<file path="src/rtl/drive_cmd_arbiter_pkg.sv">
// Shared command codes, FSM state encoding and the reversal helper
// used by the drive command arbiter.
package drive_cmd_arbiter_pkg;

  localparam int unsigned CMD_STOP  = 0;
  localparam int unsigned CMD_FWD   = 1;
  localparam int unsigned CMD_BACK  = 2;
  localparam int unsigned CMD_LEFT  = 3;
  localparam int unsigned CMD_RIGHT = 4;

  typedef enum logic [1:0] {
    ST_IDLE  = 2'd0,
    ST_DRIVE = 2'd1,
    ST_HOLD  = 2'd2,
    ST_BRAKE = 2'd3
  } state_t;

  // True only for a FWD<->BACK swap in either direction.
  function automatic logic is_rev(input int unsigned a, input int unsigned b);
    return ((a == CMD_FWD) && (b == CMD_BACK)) || ((a == CMD_BACK) && (b == CMD_FWD));
  endfunction

endpackage

</file>
<file path="src/rtl/src_prio_encoder.sv">
// Fixed-priority encoder: lowest set request index wins; reports whether any request is set.
module src_prio_encoder #(
  parameter int unsigned N_SRC = 3,
  parameter int unsigned SEL_W = 2
) (
  input  logic [N_SRC-1:0] req,
  output logic [SEL_W-1:0] winner_c,
  output logic             any_c
);

  always_comb begin
    logic found;
    found    = 1'b0;
    winner_c = '0;
    for (int unsigned i = 0; i < N_SRC; i++) begin
      if (req[i] && !found) begin
        winner_c = SEL_W'(i);
        found    = 1'b1;
      end
    end
  end

  assign any_c = |req;

endmodule

</file>
<file path="src/rtl/drive_cmd_arbiter.sv">
// N-source motion-command arbiter with post-release hold and a STOP brake
// window on FWD<->BACK reversal; ctr feeds the PWM motor block directly.
module drive_cmd_arbiter
  import drive_cmd_arbiter_pkg::*;
#(
  parameter int unsigned N_SRC        = 3,
  parameter int unsigned CMD_W        = 3,
  parameter int unsigned SEL_W        = 2,
  parameter int unsigned CNT_W        = 24,
  parameter int unsigned HOLD_CYCLES  = 1000000,
  parameter int unsigned BRAKE_CYCLES = 500000
) (
  input  logic                   clk,
  input  logic                   reset,
  input  logic [N_SRC-1:0]       src_en,
  input  logic [N_SRC*CMD_W-1:0] src_cmd,
  input  logic [N_SRC-1:0]       src_mask,
  output logic [CMD_W-1:0]       ctr,
  output logic [SEL_W-1:0]       sel_idx,
  output logic                   active,
  output logic                   hold,
  output logic                   brake,
  output logic                   sw_pulse
);

  localparam logic [CMD_W-1:0] STOP_CMD  = CMD_W'(CMD_STOP);
  localparam logic [CNT_W-1:0] HOLD_LOAD = CNT_W'(HOLD_CYCLES - 1);
  localparam logic [CNT_W-1:0] BRK_LOAD  = CNT_W'(BRAKE_CYCLES - 1);

  state_t             state, state_d;
  logic [CNT_W-1:0]   cnt, cnt_d;
  logic [CMD_W-1:0]   ctr_d;
  logic [SEL_W-1:0]   sel_d;
  logic               pulse_d;

  logic [N_SRC-1:0]   req;
  logic [SEL_W-1:0]   winner;
  logic               any;
  logic [CMD_W-1:0]   wcmd;
  logic               reversal;

  assign req = src_en & src_mask;

  src_prio_encoder #(
    .N_SRC (N_SRC),
    .SEL_W (SEL_W)
  ) u_prio (
    .req      (req),
    .winner_c (winner),
    .any_c    (any)
  );

  // Select the winning source's command slice.
  always_comb begin
    wcmd = '0;
    for (int unsigned i = 0; i < N_SRC; i++) begin
      if (winner == SEL_W'(i)) wcmd = src_cmd[i*CMD_W +: CMD_W];
    end
  end

  assign reversal = is_rev(32'(ctr), 32'(wcmd));

  always_ff @(posedge clk or posedge reset) begin
    if (reset) begin
      state    <= ST_IDLE;
      cnt      <= '0;
      ctr      <= STOP_CMD;
      sel_idx  <= '0;
      sw_pulse <= 1'b0;
    end else begin
      state    <= state_d;
      cnt      <= cnt_d;
      ctr      <= ctr_d;
      sel_idx  <= sel_d;
      sw_pulse <= pulse_d;
    end
  end

  always_comb begin
    state_d = state;
    cnt_d   = cnt;
    ctr_d   = ctr;
    sel_d   = sel_idx;
    pulse_d = 1'b0;
    unique case (state)
      ST_IDLE: begin
        if (any) begin
          state_d = ST_DRIVE;
          ctr_d   = wcmd;
          sel_d   = winner;
          pulse_d = (winner != sel_idx);
        end
      end
      ST_DRIVE, ST_HOLD: begin
        // HOLD re-arbitrates against the held ctr, so a reversal still brakes.
        if (any) begin
          if (reversal && (BRAKE_CYCLES > 0)) begin
            state_d = ST_BRAKE;
            ctr_d   = STOP_CMD;
            cnt_d   = BRK_LOAD;
          end else begin
            state_d = ST_DRIVE;
            ctr_d   = wcmd;
            sel_d   = winner;
            pulse_d = (winner != sel_idx);
          end
        end else if (state == ST_DRIVE) begin
          if (HOLD_CYCLES > 0) begin
            state_d = ST_HOLD;
            cnt_d   = HOLD_LOAD;
          end else begin
            state_d = ST_IDLE;
            ctr_d   = STOP_CMD;
          end
        end else if (cnt == '0) begin
          state_d = ST_IDLE;
          ctr_d   = STOP_CMD;
        end else begin
          cnt_d = cnt - CNT_W'(1);
        end
      end
      ST_BRAKE: begin
        if (cnt != '0) begin
          cnt_d = cnt - CNT_W'(1);
        end else begin
          state_d = any ? ST_DRIVE : ST_IDLE;
          ctr_d   = any ? wcmd : STOP_CMD;
          sel_d   = winner;
          pulse_d = (winner != sel_idx);
        end
      end
      default: state_d = ST_IDLE;
    endcase
  end

  // Status flags decode straight from the registered state.
  always_comb begin
    active = (state != ST_IDLE);
    hold   = (state == ST_HOLD);
    brake  = (state == ST_BRAKE);
  end

endmodule
</file>
<file path="config.mk">
export PLATFORM = asap7
export DESIGN_NAME = drive_cmd_arbiter
export DESIGN_NICKNAME = d
export VERILOG_FILES = /design/src/rtl/drive_cmd_arbiter_pkg.sv /design/src/rtl/src_prio_encoder.sv /design/src/rtl/drive_cmd_arbiter.sv
export SDC_FILE = /design/constraint.sdc
export NUM_CORES = 1
export LEC_CHECK = 0
export ABC_AREA = 1
export CORE_MARGIN = 1.2
export CORE_UTILIZATION = 39
export CORNER = BC
export CTS_BUF_LIST = BUFx16f_ASAP7_75t_R
export CTS_CLUSTER_SIZE = 10
export DETAILED_ROUTE_END_ITERATION = 8
export DONT_BUFFER_PORTS = 1
export PLACE_DENSITY = 0.56
export SLEW_MARGIN = 30
export SYNTH_ARGS = -nofsm -noshare
export SYNTH_HDL_FRONTEND = slang
export SYNTH_SLANG_ARGS = --single-unit
</file>
<file path="constraint.sdc">
# times in ps, capacitances in fF
create_clock -name clk -period 785 [get_ports clk]
set_input_delay 117.75 -clock clk [delete_from_list [all_inputs] [get_ports clk]]
set_output_delay 117.75 -clock clk [all_outputs]
set_load 0.5 [all_outputs]
</file>
# == Word level (Yosys, flattened, before mapping) ==
# Cells that the tools add are included.
# classes
n_addsub,1
n_mul,0
div_mod_pow,0
order_cmp,0
eq_ne,20
shifts,0
n_mux,39
n_bitwise,1
reduce_logical,19
# ops
operator,n
$mux W24,5
$pmux W24 S2,1
$mux W3,10
$logic_not A24 Y1,1
$reduce_bool A24 Y1,1
$sub A24 B1 Y24 const B,1
$mux W2,11
$pmux W2 S3,2
$reduce_and A4 Y1,3
$ne A3 B3 Y1 const B,3
$pmux W3 S3,1
$mux W1,8
$ne A2 B2 Y1 const B,4
$ne A4 B4 Y1 const B,2
$eq A2 B2 Y1 const B,3
$eq A3 B1 Y1 const B,2
$eq A3 B2 Y1 const B,2
$eq A2 B1 Y1 const B,2
$logic_and A1 B1 Y1,4
$logic_not A2 Y1,2
$reduce_bool A2 Y1,2
$and A3 B3 Y3,1
$pmux W1 S3,1
$reduce_and A3 Y1,1
other kinds (6),7
# word_totals
reg_bits,32
latch_bits,0
mem_bits_rw,0
rom_bits,0
input_bits,17
out_inout_bits,9
memories,0

# == Depth between registers and ports, before layout ==
# Gate-level depths: netlist (run 1).
# logic_depth
depth_word,18
mapped_depth,13

# == Hierarchy ==
# From an unflattened synthesis (run 1), not the netlist that was laid out.
# hier_totals
hier_cells,329
area_unflattened_um2,42.326
# by_module_without_submodules
mod,instances,cells_per_inst,area_per_inst_um2
drive_cmd_arbiter,1,323,41.684
src_prio_encoder,1,6,0.642

# == Worst setup path after synthesis (run 1) ==
# OpenSTA, ideal clock, no wires.
# synth_timing
path_type,in2reg
from,input src_en[0]
to,register cnt[0]
setup_time_ps,15.0
arrival_time_ps,308.5
required_time_ps,770.0
path_slack_ps,461.6
stages,12
path_buffers,1
path_cell_list,NAND2x2 NAND2x1 NOR2x2 NAND2x1 NAND2x1 INVx1 AOI21x1 OAI21x1 NOR2x1 BUFx3 OAI21x1 NAND2x2
# synth_between
elab_chain_cells,17
word_cells_on_any_way,26
cone_classes,6 x eq/ne; 9 x mux; 1 x bitwise; 10 x reduce/logical
# synth_lines
element,line,text
"start, declared",drive_cmd_arbiter.sv:15,"input logic [N_SRC-1:0] src_en,"
$and A3 B3 Y3 (*),drive_cmd_arbiter.sv:42,assign req = src_en & src_mask;
$mux W1,src_prio_encoder.sv:16,if (req[i] && !found) begin
$logic_not A1 Y1,src_prio_encoder.sv:16,
$logic_and A1 B1 Y1,src_prio_encoder.sv:16,
$mux W1,src_prio_encoder.sv:16,
$logic_not A1 Y1,src_prio_encoder.sv:16,
$logic_and A1 B1 Y1,src_prio_encoder.sv:16,
$mux W2,src_prio_encoder.sv:16,
$logic_not A2 Y1,drive_cmd_arbiter.sv:57,if (winner == SEL_W'(i)) wcmd = src_cmd[i*CMD_W +: CMD_W];
$mux W3 (3 in series),drive_cmd_arbiter.sv:57,
$eq A3 B2 Y1 / $eq A3 B1 Y1 (equally long branches),drive_cmd_arbiter_pkg.sv:20,return ((a == CMD_FWD) && (b == CMD_BACK)) || ((a == CMD_BACK) && (b == CMD_FWD));
$logic_and A1 B1 Y1,drive_cmd_arbiter_pkg.sv:20,
$logic_or A1 B1 Y1,drive_cmd_arbiter_pkg.sv:20,
$ne A3 B3 Y1 (no source line),n/a,
$reduce_and A4 Y1 (no source line),n/a,
"end signal, assigned",drive_cmd_arbiter.sv:72,cnt <= cnt_d;
"end, declared",drive_cmd_arbiter.sv:31,"logic [CNT_W-1:0] cnt, cnt_d;"
# Mark *: on every way between the ends. The rest lies on a longest branch, timed or not.
# A chain may end at the register's enable or synchronous reset.

# == Final worst setup path (run 1) ==
# Same ends and word-level chain as after synthesis.

==> flow_summary.rst, run 1 <==
.. list-table::
   :header-rows: 1

   * - Metric
     - Value
   * - Hold-fix buffers, CTS
     - 0
   * - Top library cells by usage in the layout, fill and taps aside
     - OAI21x1_ASAP7_75t_R (65), NAND2x1_ASAP7_75t_R (62), INVx1_ASAP7_75t_R (49)
   * - Biggest cell delay along the critical path
     - 55 ps
   * - Setup repair after global routing missed its margin
     - false
   * - Final sum of negative setup slack
     - 0 ps
   * - Drt pass-1 iters
     - 2
   * - Power density relative to cell area
     - 10510 mW/mm2
   * - Max Cap Violations
     - 0
   * - Final max-slew violation count
     - 0
   * - Total of endpoints with negative setup slack in the final report
     - 0
   * - Clock tree from TritonCTS
     - done
   * - Syn_area_per_cell
     - 0.1257 um2
   * - Final number of hold-violating endpoints
     - 0
   * - Flop2flop setup slack
     - 463 ps
   * - Clock-pin slew reported for the worst setup and hold paths after clock tree synthesis
     - 7 ps
   * - Data arrival time of the worst path
     - 399 ps
   * - Hold Path Sink
     - state[0]
   * - CP Capture Type
     - flop
   * - Initial standard-cell utilization of the core
     - 40.30%
   * - Most common cell after layout, fill and taps aside
     - OAI21x1_ASAP7_75t_R
   * - Pin count of the biggest net entering global routing
     - 33
   * - Worst path required time
     - 810 ps
   * - Placeable core area
     - 106.9 um2
   * - Clock tree buffer depth
     - 2
   * - Yosys warns
     - 1
   * - Final routed wire length divided by cell count
     - 1.675 um
   * - Worst hold path class
     - flop to flop
   * - Number of diodes added for antenna fixing
     - 0
   * - Die outline area
     - 166.7 um2
   * - Vertical extent of the die
     - 12.91 um
   * - Leakage power
     - 25.51 nW
   * - Final HPWL DP
     - 564.3 um
   * - Max IR drop VDD
     - 0.002870 V
   * - Port Buffer Count
     - 0
   * - Via count of the first global-routing pass
     - 2707
   * - Standard cell area after detailed placement
     - 45.88 um2
   * - Worst-path cell chain
     - NAND2x2, NAND2x1, NOR2x2, NOR2x1, NOR2x1, INVx2, NOR3x2, OAI21x1, NAND2x2
   * - Final cell area excluding filler cells
     - 47.98 um2
   * - Htree depth
     - 2
   * - Library cells used by synthesis
     - 26
   * - Worst-Margin Slew
     - 205.8 ps
   * - Via/cell ratio
     - 6.285
   * - Via count of the routed design
     - 2841
   * - Clock latency at the later pin of the worst-skew pair
     - 32 ps
   * - GRT Total Usage
     - 5.887%
   * - Highest fanout seen on the critical path
     - 24
   * - Period utilization
     - 47.62%
   * - DRT Wirelength
     - 757 um
   * - FP Rows
     - 38
   * - Reg-to-Reg End
     - cnt[15]
   * - WHS Path Cells
     - 1
   * - Flop and latch count out of synthesis
     - 32
   * - Antenna-violating nets left
     - 0
   * - Global-route wire length before repair
     - 1272 um
   * - Number of instances resized during post-cts repair
     - 0
   * - Number of design-rule violations left by the first detailed-router iteration
     - 28
   * - Filler cell count in the final layout
     - 582
   * - Run status
     - complete, no violations
   * - Fmax
     - 2675 MHz
   * - Startpoint kind of the worst setup timing path
     - primary input
   * - Startpoint of the lowest-slack hold path
     - state[0]
   * - Share of final-layout standard cells stronger than drive strength 1
     - 15.16%
   * - Root Buffer
     - BUFx16f_ASAP7_75t_R
   * - Aggregate global routing overflow
     - 0
   * - Number of buffers created by CTS
     - 5
   * - Relative slew slack
     - 35.67%
   * - Die X-Extent
     - 12.91 um
   * - Sink count of the clock tree
     - 32
   * - Tmin final
     - 373.8 ps
   * - Worst clock skew on the final layout
     - 2.935 ps
   * - Worst-case reg-to-reg path depth
     - 10
   * - Routability cong.
     - 0.5195
   * - Total Nets Final
     - 392
   * - Origin of the critical flop-to-flop path
     - state[1]
   * - Seq/Total Area, Yosys
     - 28.15%
   * - Post-route DRC violation count
     - 0
   * - Num ports
     - 26
   * - Layout overhead on the synthesized area
     - 11.33%
   * - # Post-CTS Setup Buffers
     - 0
   * - Synth Instances
     - 343
   * - Type of the worst setup path
     - primary input to flop
   * - Crit-path slowest cell
     - NOR3x2_ASAP7_75t_R
   * - Syn Std Cell Area
     - 43.10 um2
## routing by layer
layer	part of all wire (%)	routed length [um]	up-vias	track usage, %
M7	0	0	-	0
M3	48	360	80	11.45
M2	44	330	1609	14.31
M5	3.7	28	0	1.579
M4	5.0	38	22	1.389
M6	0	0	0	0
M1	-	-	1130	-
## cell families after synthesis
| kind of cell | count (synthesis) | share of synthesized area [%] |
|---|---|---|
| compound gates | 99 | 26.22 |
| xor+xnor | 9 | 3.349 |
| buf+inv | 59 | 7.848 |
| flops | 32 | 28.15 |
| other cells | 1 | 0.1015 |
| simple gates | 143 | 34.34 |
## worst max-delay path, delay by kind of cell
family | cells | cell delay, ps
buffers and inverters | 1 | 35
and+or+nand+nor | 7 | 193
AOI/OAI and AO/OA | 1 | 32
## worst max path at each step
| stage | startpoint | end |
|---|---|---|
| floorplan | src_en[0] | cnt[0] |
| global placement | src_en[0] | cnt[0] |
| detailed placement | src_en[0] | cnt[0] |
| CTS | src_en[0] | cnt[0] |
| global route | src_en[0] | cnt[0] |
| finish | src_en[0] | cnt[0] |
## Yosys cell counts (all sizes together)
master / n / area share [%]
AND4: 2 / 0.47
NOR2: 35 / 8.1
NAND3: 9 / 3.3
AND3: 5 / 1.0
NAND2: 72 / 16
AOI22: 2 / 0.68
BUF: 10 / 2.8
AOI21: 18 / 4.9
XOR2: 9 / 3.3
OA21: 7 / 1.7
AO21: 7 / 1.4
TIEHI: 1 / 0.10
OR2: 1 / 0.20
OAI21: 65 / 18
DFFASRHQN: 32 / 28
INV: 49 / 5.1
NOR3: 6 / 2.5
AND2: 10 / 2.0
OR4: 3 / 0.71
## flip-flops by register name, indices dropped and copies added (netlist names)
| register | flops |
|---|---|
| cnt | 24 |
| ctr | 3 |
| sel_idx | 2 |
| state | 2 |
| sw_pulse | 1 |
## final cells by class
class	count	area [um2]	share of cell area (%)
multi-input combinational	251	27.54	57.40
sequential	32	12.13	25.28
tap	76	2.216	4.619
inverter	49	2.187	4.558
clock buffer	5	1.604	3.342
tie	32	1.400	2.917
timing repair buffer	4	0.7582	1.580
clock inverter	3	0.1458	0.3039
## metrics by stage
step	power, mW	hold slack, ps	worst slack, ps	instances	utilization (%)
2_1_floorplan	0.3938	45.38	461.6	374	-
3_3_place_gp	0.4134	48.81	394.2	440	42.53
3_5_place_dp	0.4197	48.12	389.3	442	42.91
4_1_cts	0.5075	48.33	420.1	450	44.55
5_1_grt	0.5260	49.71	399.7	452	44.87
6_report	0.5043	48.51	411.2	452	44.87
## power by group
part | internal, mW | switching, mW
clock network | 0.0588 | 0.0280
registers | 0.0898 | 0.0292
logic | 0.106 | 0.192
No activity file was read; power rests on OpenSTA's default activity.
==> run 2: changes to the inputs <==
Settings changed: PLACE_DENSITY 0.56 to 0.58.
Clock period 785 ps to 330 ps, I/O delays scaled along.
==> flow_summary.rst, run 2 (synthesized netlist as in run 1, its figures left out) <==
.. list-table::
   :header-rows: 1

   * - Metric
     - Value
   * - Placeable core area
     - 106.9 um2 (unchanged)
   * - Clock latency at the later pin of the worst-skew pair
     - 32 ps (about the same)
   * - Biggest cell delay along the critical path
     - 48 ps (was 55 ps)
   * - Worst Slack Setup Final
     - 43.86 ps (was 411.2 ps)
   * - Global-route wire length before repair
     - 1333 um (was 1272 um)
   * - Via count of the routed design
     - 2842 (was 2841)
   * - Worst clock skew on the final layout
     - 2.001 ps (was 2.935 ps)
   * - Aggregate global routing overflow
     - 0 (unchanged)
   * - Htree depth
     - 2 (unchanged)
   * - Flop2flop setup slack
     - 44 ps (was 463 ps)
   * - Via count of the first global-routing pass
     - 2774 (was 2707)
   * - Fraction of power spent switching nets
     - 49.80% (was 49.43%)
   * - Drt pass-1 iters
     - 4 (was 2)
   * - Final std cells w/o fill
     - 458 (was 452)
   * - Worst-Margin Slew
     - 80.58 ps (was 205.8 ps)
   * - Cell count after placement
     - 448 (was 442)
   * - Number of buffers created by CTS
     - 5 (unchanged)
   * - Number of instances resized during post-cts repair
     - 0 (unchanged)
   * - Leakage power
     - 25.83 nW (was 25.51 nW)
   * - Standard cell area after detailed placement
     - 46.23 um2 (was 45.88 um2)
   * - Type of the worst setup path
     - flop to flop (was primary input to flop)
   * - Vertical extent of the die
     - 12.91 um (unchanged)
   * - Origin of the critical flop-to-flop path
     - cnt[0] (was state[1])
   * - Tmin final
     - 286.1 ps
   * - Startpoint kind of the worst setup timing path
     - flop (was primary input)
   * - Clock tree buffer depth
     - 2 (unchanged)
   * - M2 global-route usage
     - 14.70% (was 14.31%)
   * - Most common cell after layout, fill and taps aside
     - OAI21x1_ASAP7_75t_R (unchanged)
   * - Die outline area
     - 166.7 um2 (unchanged)
   * - Top register by number of flip-flops
     - cnt (unchanged)
   * - Period utilization
     - 86.71%
   * - Tot Pwr
     - 1.208 mW (was 0.5043 mW)
   * - Highest fanout seen on the critical path
     - 10 (was 24)
   * - Post-route DRC violation count
     - 0 (unchanged)
   * - Top Family by Delay on Critical Path
     - simple AND/OR/NAND/NOR gates (unchanged)
   * - Registers with the most flip-flops
     - cnt: 24 flops, ctr: 3 flops (unchanged)
   * - Root Buffer
     - BUFx16f_ASAP7_75t_R (unchanged)
   * - Port Buffer Count
     - 0 (unchanged)
   * - Worst-case reg-to-reg path depth
     - 12 (was 10)
   * - Final routed wire length divided by cell count
     - 1.729 um (was 1.675 um)
   * - Number of design-rule violations left by the first detailed-router iteration
     - 59 (was 28)
   * - Final max-slew violation count
     - 0 (unchanged)
   * - Final sum of negative setup slack
     - 0 ps (unchanged)
   * - GRT Total Usage
     - 6.156% (was 5.887%)
   * - Worst Hold Slack
     - 15.01 ps (was 48.51 ps)
   * - Total of endpoints with negative setup slack in the final report
     - 0 (unchanged)
   * - M3 track demand over resource
     - 12.16% (was 11.45%)
   * - Clock tree from TritonCTS
     - done (unchanged)
   * - Part of the power in combinational logic
     - 59.6% (was 59.2%)
   * - Cell-internal power
     - 0.6063 mW (was 0.2550 mW)
   * - DRT Wirelength
     - 792 um (was 757 um)
   * - Max IR drop VDD
     - 0.007861 V (was 0.002870 V)
   * - Layout overhead on the synthesized area
     - 12.21% (was 11.33%)
   * - Relative slew slack
     - 74.82% (was 35.67%)
   * - WL M2
     - 333 um (was 330 um)
   * - CP Capture Type
     - flop (unchanged)
   * - Filler cell count in the final layout
     - 573 (was 582)
   * - Total Nets Final
     - 398 (was 392)
   * - Sink count of the clock tree
     - 32 (unchanged)
   * - Final core utilization
     - 45.23% (was 44.87%)
   * - Max Cap Violations
     - 0 (unchanged)
   * - Power density relative to cell area
     - 24980 mW/mm2 (was 10510 mW/mm2)
   * - Routability cong.
     - 0.5295 (was 0.5195)
   * - Die X-Extent
     - 12.91 um (unchanged)
   * - Hold-fix buffers, CTS
     - 0 (unchanged)
   * - Crit-path slowest cell
     - DFFASRHQNx1_ASAP7_75t_R (was NOR3x2_ASAP7_75t_R)
   * - Number of diodes added for antenna fixing
     - 0 (unchanged)
   * - Largest register FFs
     - 24 (unchanged)
   * - Power share of the sequential group
     - 22.9% (was 23.6%)
   * - Place WS
     - 48.22 ps (was 389.3 ps)
   * - Antenna-violating nets left
     - 0 (unchanged)
   * - Num ports
     - 26 (unchanged)
   * - Initial standard-cell utilization of the core
     - 40.30% (unchanged)
   * - Via/cell ratio
     - 6.205 (was 6.285)
   * - Final number of hold-violating endpoints
     - 0 (unchanged)
   * - M3 wire len
     - 385 um (was 360 um)
   * - Worst hold path class
     - primary input to asynchronous set/reset pin (was flop to flop)
   * - M4 track utilization from global routing
     - 1.317% (was 1.389%)
   * - Worst-path cell chain
     - NAND2x2, NOR2x2, NAND2x2, NOR2x2, NAND2x2, NOR2x2, NAND2x2, NOR2x2, NOR3x2, BUFx3, OAI21x1, NAND2x1 (was NAND2x2, NAND2x1, NOR2x2, NOR2x1, NOR2x1, INVx2, NOR3x2, OAI21x1, NAND2x2)
   * - FP Rows
     - 38 (unchanged)
   * - Reg-to-Reg End
     - cnt[14] (was cnt[15])
   * - Pin count of the biggest net entering global routing
     - 33 (unchanged)
   * - Worst path required time
     - 347 ps (was 810 ps)
   * - Switching power
     - 0.6015 mW (was 0.2493 mW)
   * - Setup repair after global routing missed its margin
     - false (unchanged)
   * - Number of buffer and inverter stages on the critical path
     - 1 (unchanged)
   * - Clock-pin slew reported for the worst setup and hold paths after clock tree synthesis
     - 8 ps (was 7 ps)
   * - Run status
     - complete, no violations (unchanged)
   * - Clock network power share
     - 17.5% (was 17.2%)
   * - Share of final-layout standard cells stronger than drive strength 1
     - 17.02% (was 15.16%)
   * - Most congested layer reported by global routing
     - M2 (unchanged)
   * - Data arrival time of the worst path
     - 303 ps (was 399 ps)
   * - # Post-CTS Setup Buffers
     - 0 (unchanged)
   * - Fmax
     - 3495 MHz
   * - WL M4
     - 39 um (was 38 um)
   * - Final HPWL DP
     - 572 um (was 564.3 um)
   * - Final cell area excluding filler cells
     - 48.36 um2 (was 47.98 um2)
   * - Top library cells by usage in the layout, fill and taps aside
     - OAI21x1_ASAP7_75t_R (65), NAND2x1_ASAP7_75t_R (62), INVx1_ASAP7_75t_R (47) (was OAI21x1_ASAP7_75t_R (65), NAND2x1_ASAP7_75t_R (62), INVx1_ASAP7_75t_R (49))
-- run 2: per-layer routing --
layer / share of wire (%) / vias to the layer above
M1: - / 1142
M2: 42 / 1574
M3: 49 / 97
M4: 4.9 / 29
M5: 4.3 / 0
M6: 0 / 0
M7: 0 / -
-- run 2: power groups by stage --
stage               Combinational (mW)  Clock, mW  Sequential (mW)
global placement                 0.720          0            0.279
CTS                              0.725      0.214            0.278
floorplan                        0.666          0            0.271
global route                     0.761      0.218            0.281
detailed placement               0.722          0            0.280
finish                           0.720      0.211            0.277
-- run 2: how the worst max path moves through the flow --
stage | end | from | depth (start not counted)
global placement | cnt[22] | cnt[6] | 12
floorplan | cnt[13] | cnt[6] | 12
CTS | cnt[14] | cnt[0] | 12
detailed placement | cnt[7] | cnt[0] | 12
global route | cnt[14] | cnt[6] | 12
finish | cnt[14] | cnt[0] | 12
-- run 2: final cells by class --
type | instances | area [um2] | area share [%]
Clock buffer | 5 | 1.604 | 3.316
Clock inverter | 3 | 0.1750 | 0.3618
Inverter | 49 | 2.187 | 4.522
Multi-Input combinational cell | 251 | 27.54 | 56.95
Sequential cell | 32 | 12.13 | 25.08
Tap cell | 76 | 2.216 | 4.582
Tie cell | 32 | 1.400 | 2.894
Timing Repair Buffer | 10 | 1.108 | 2.291
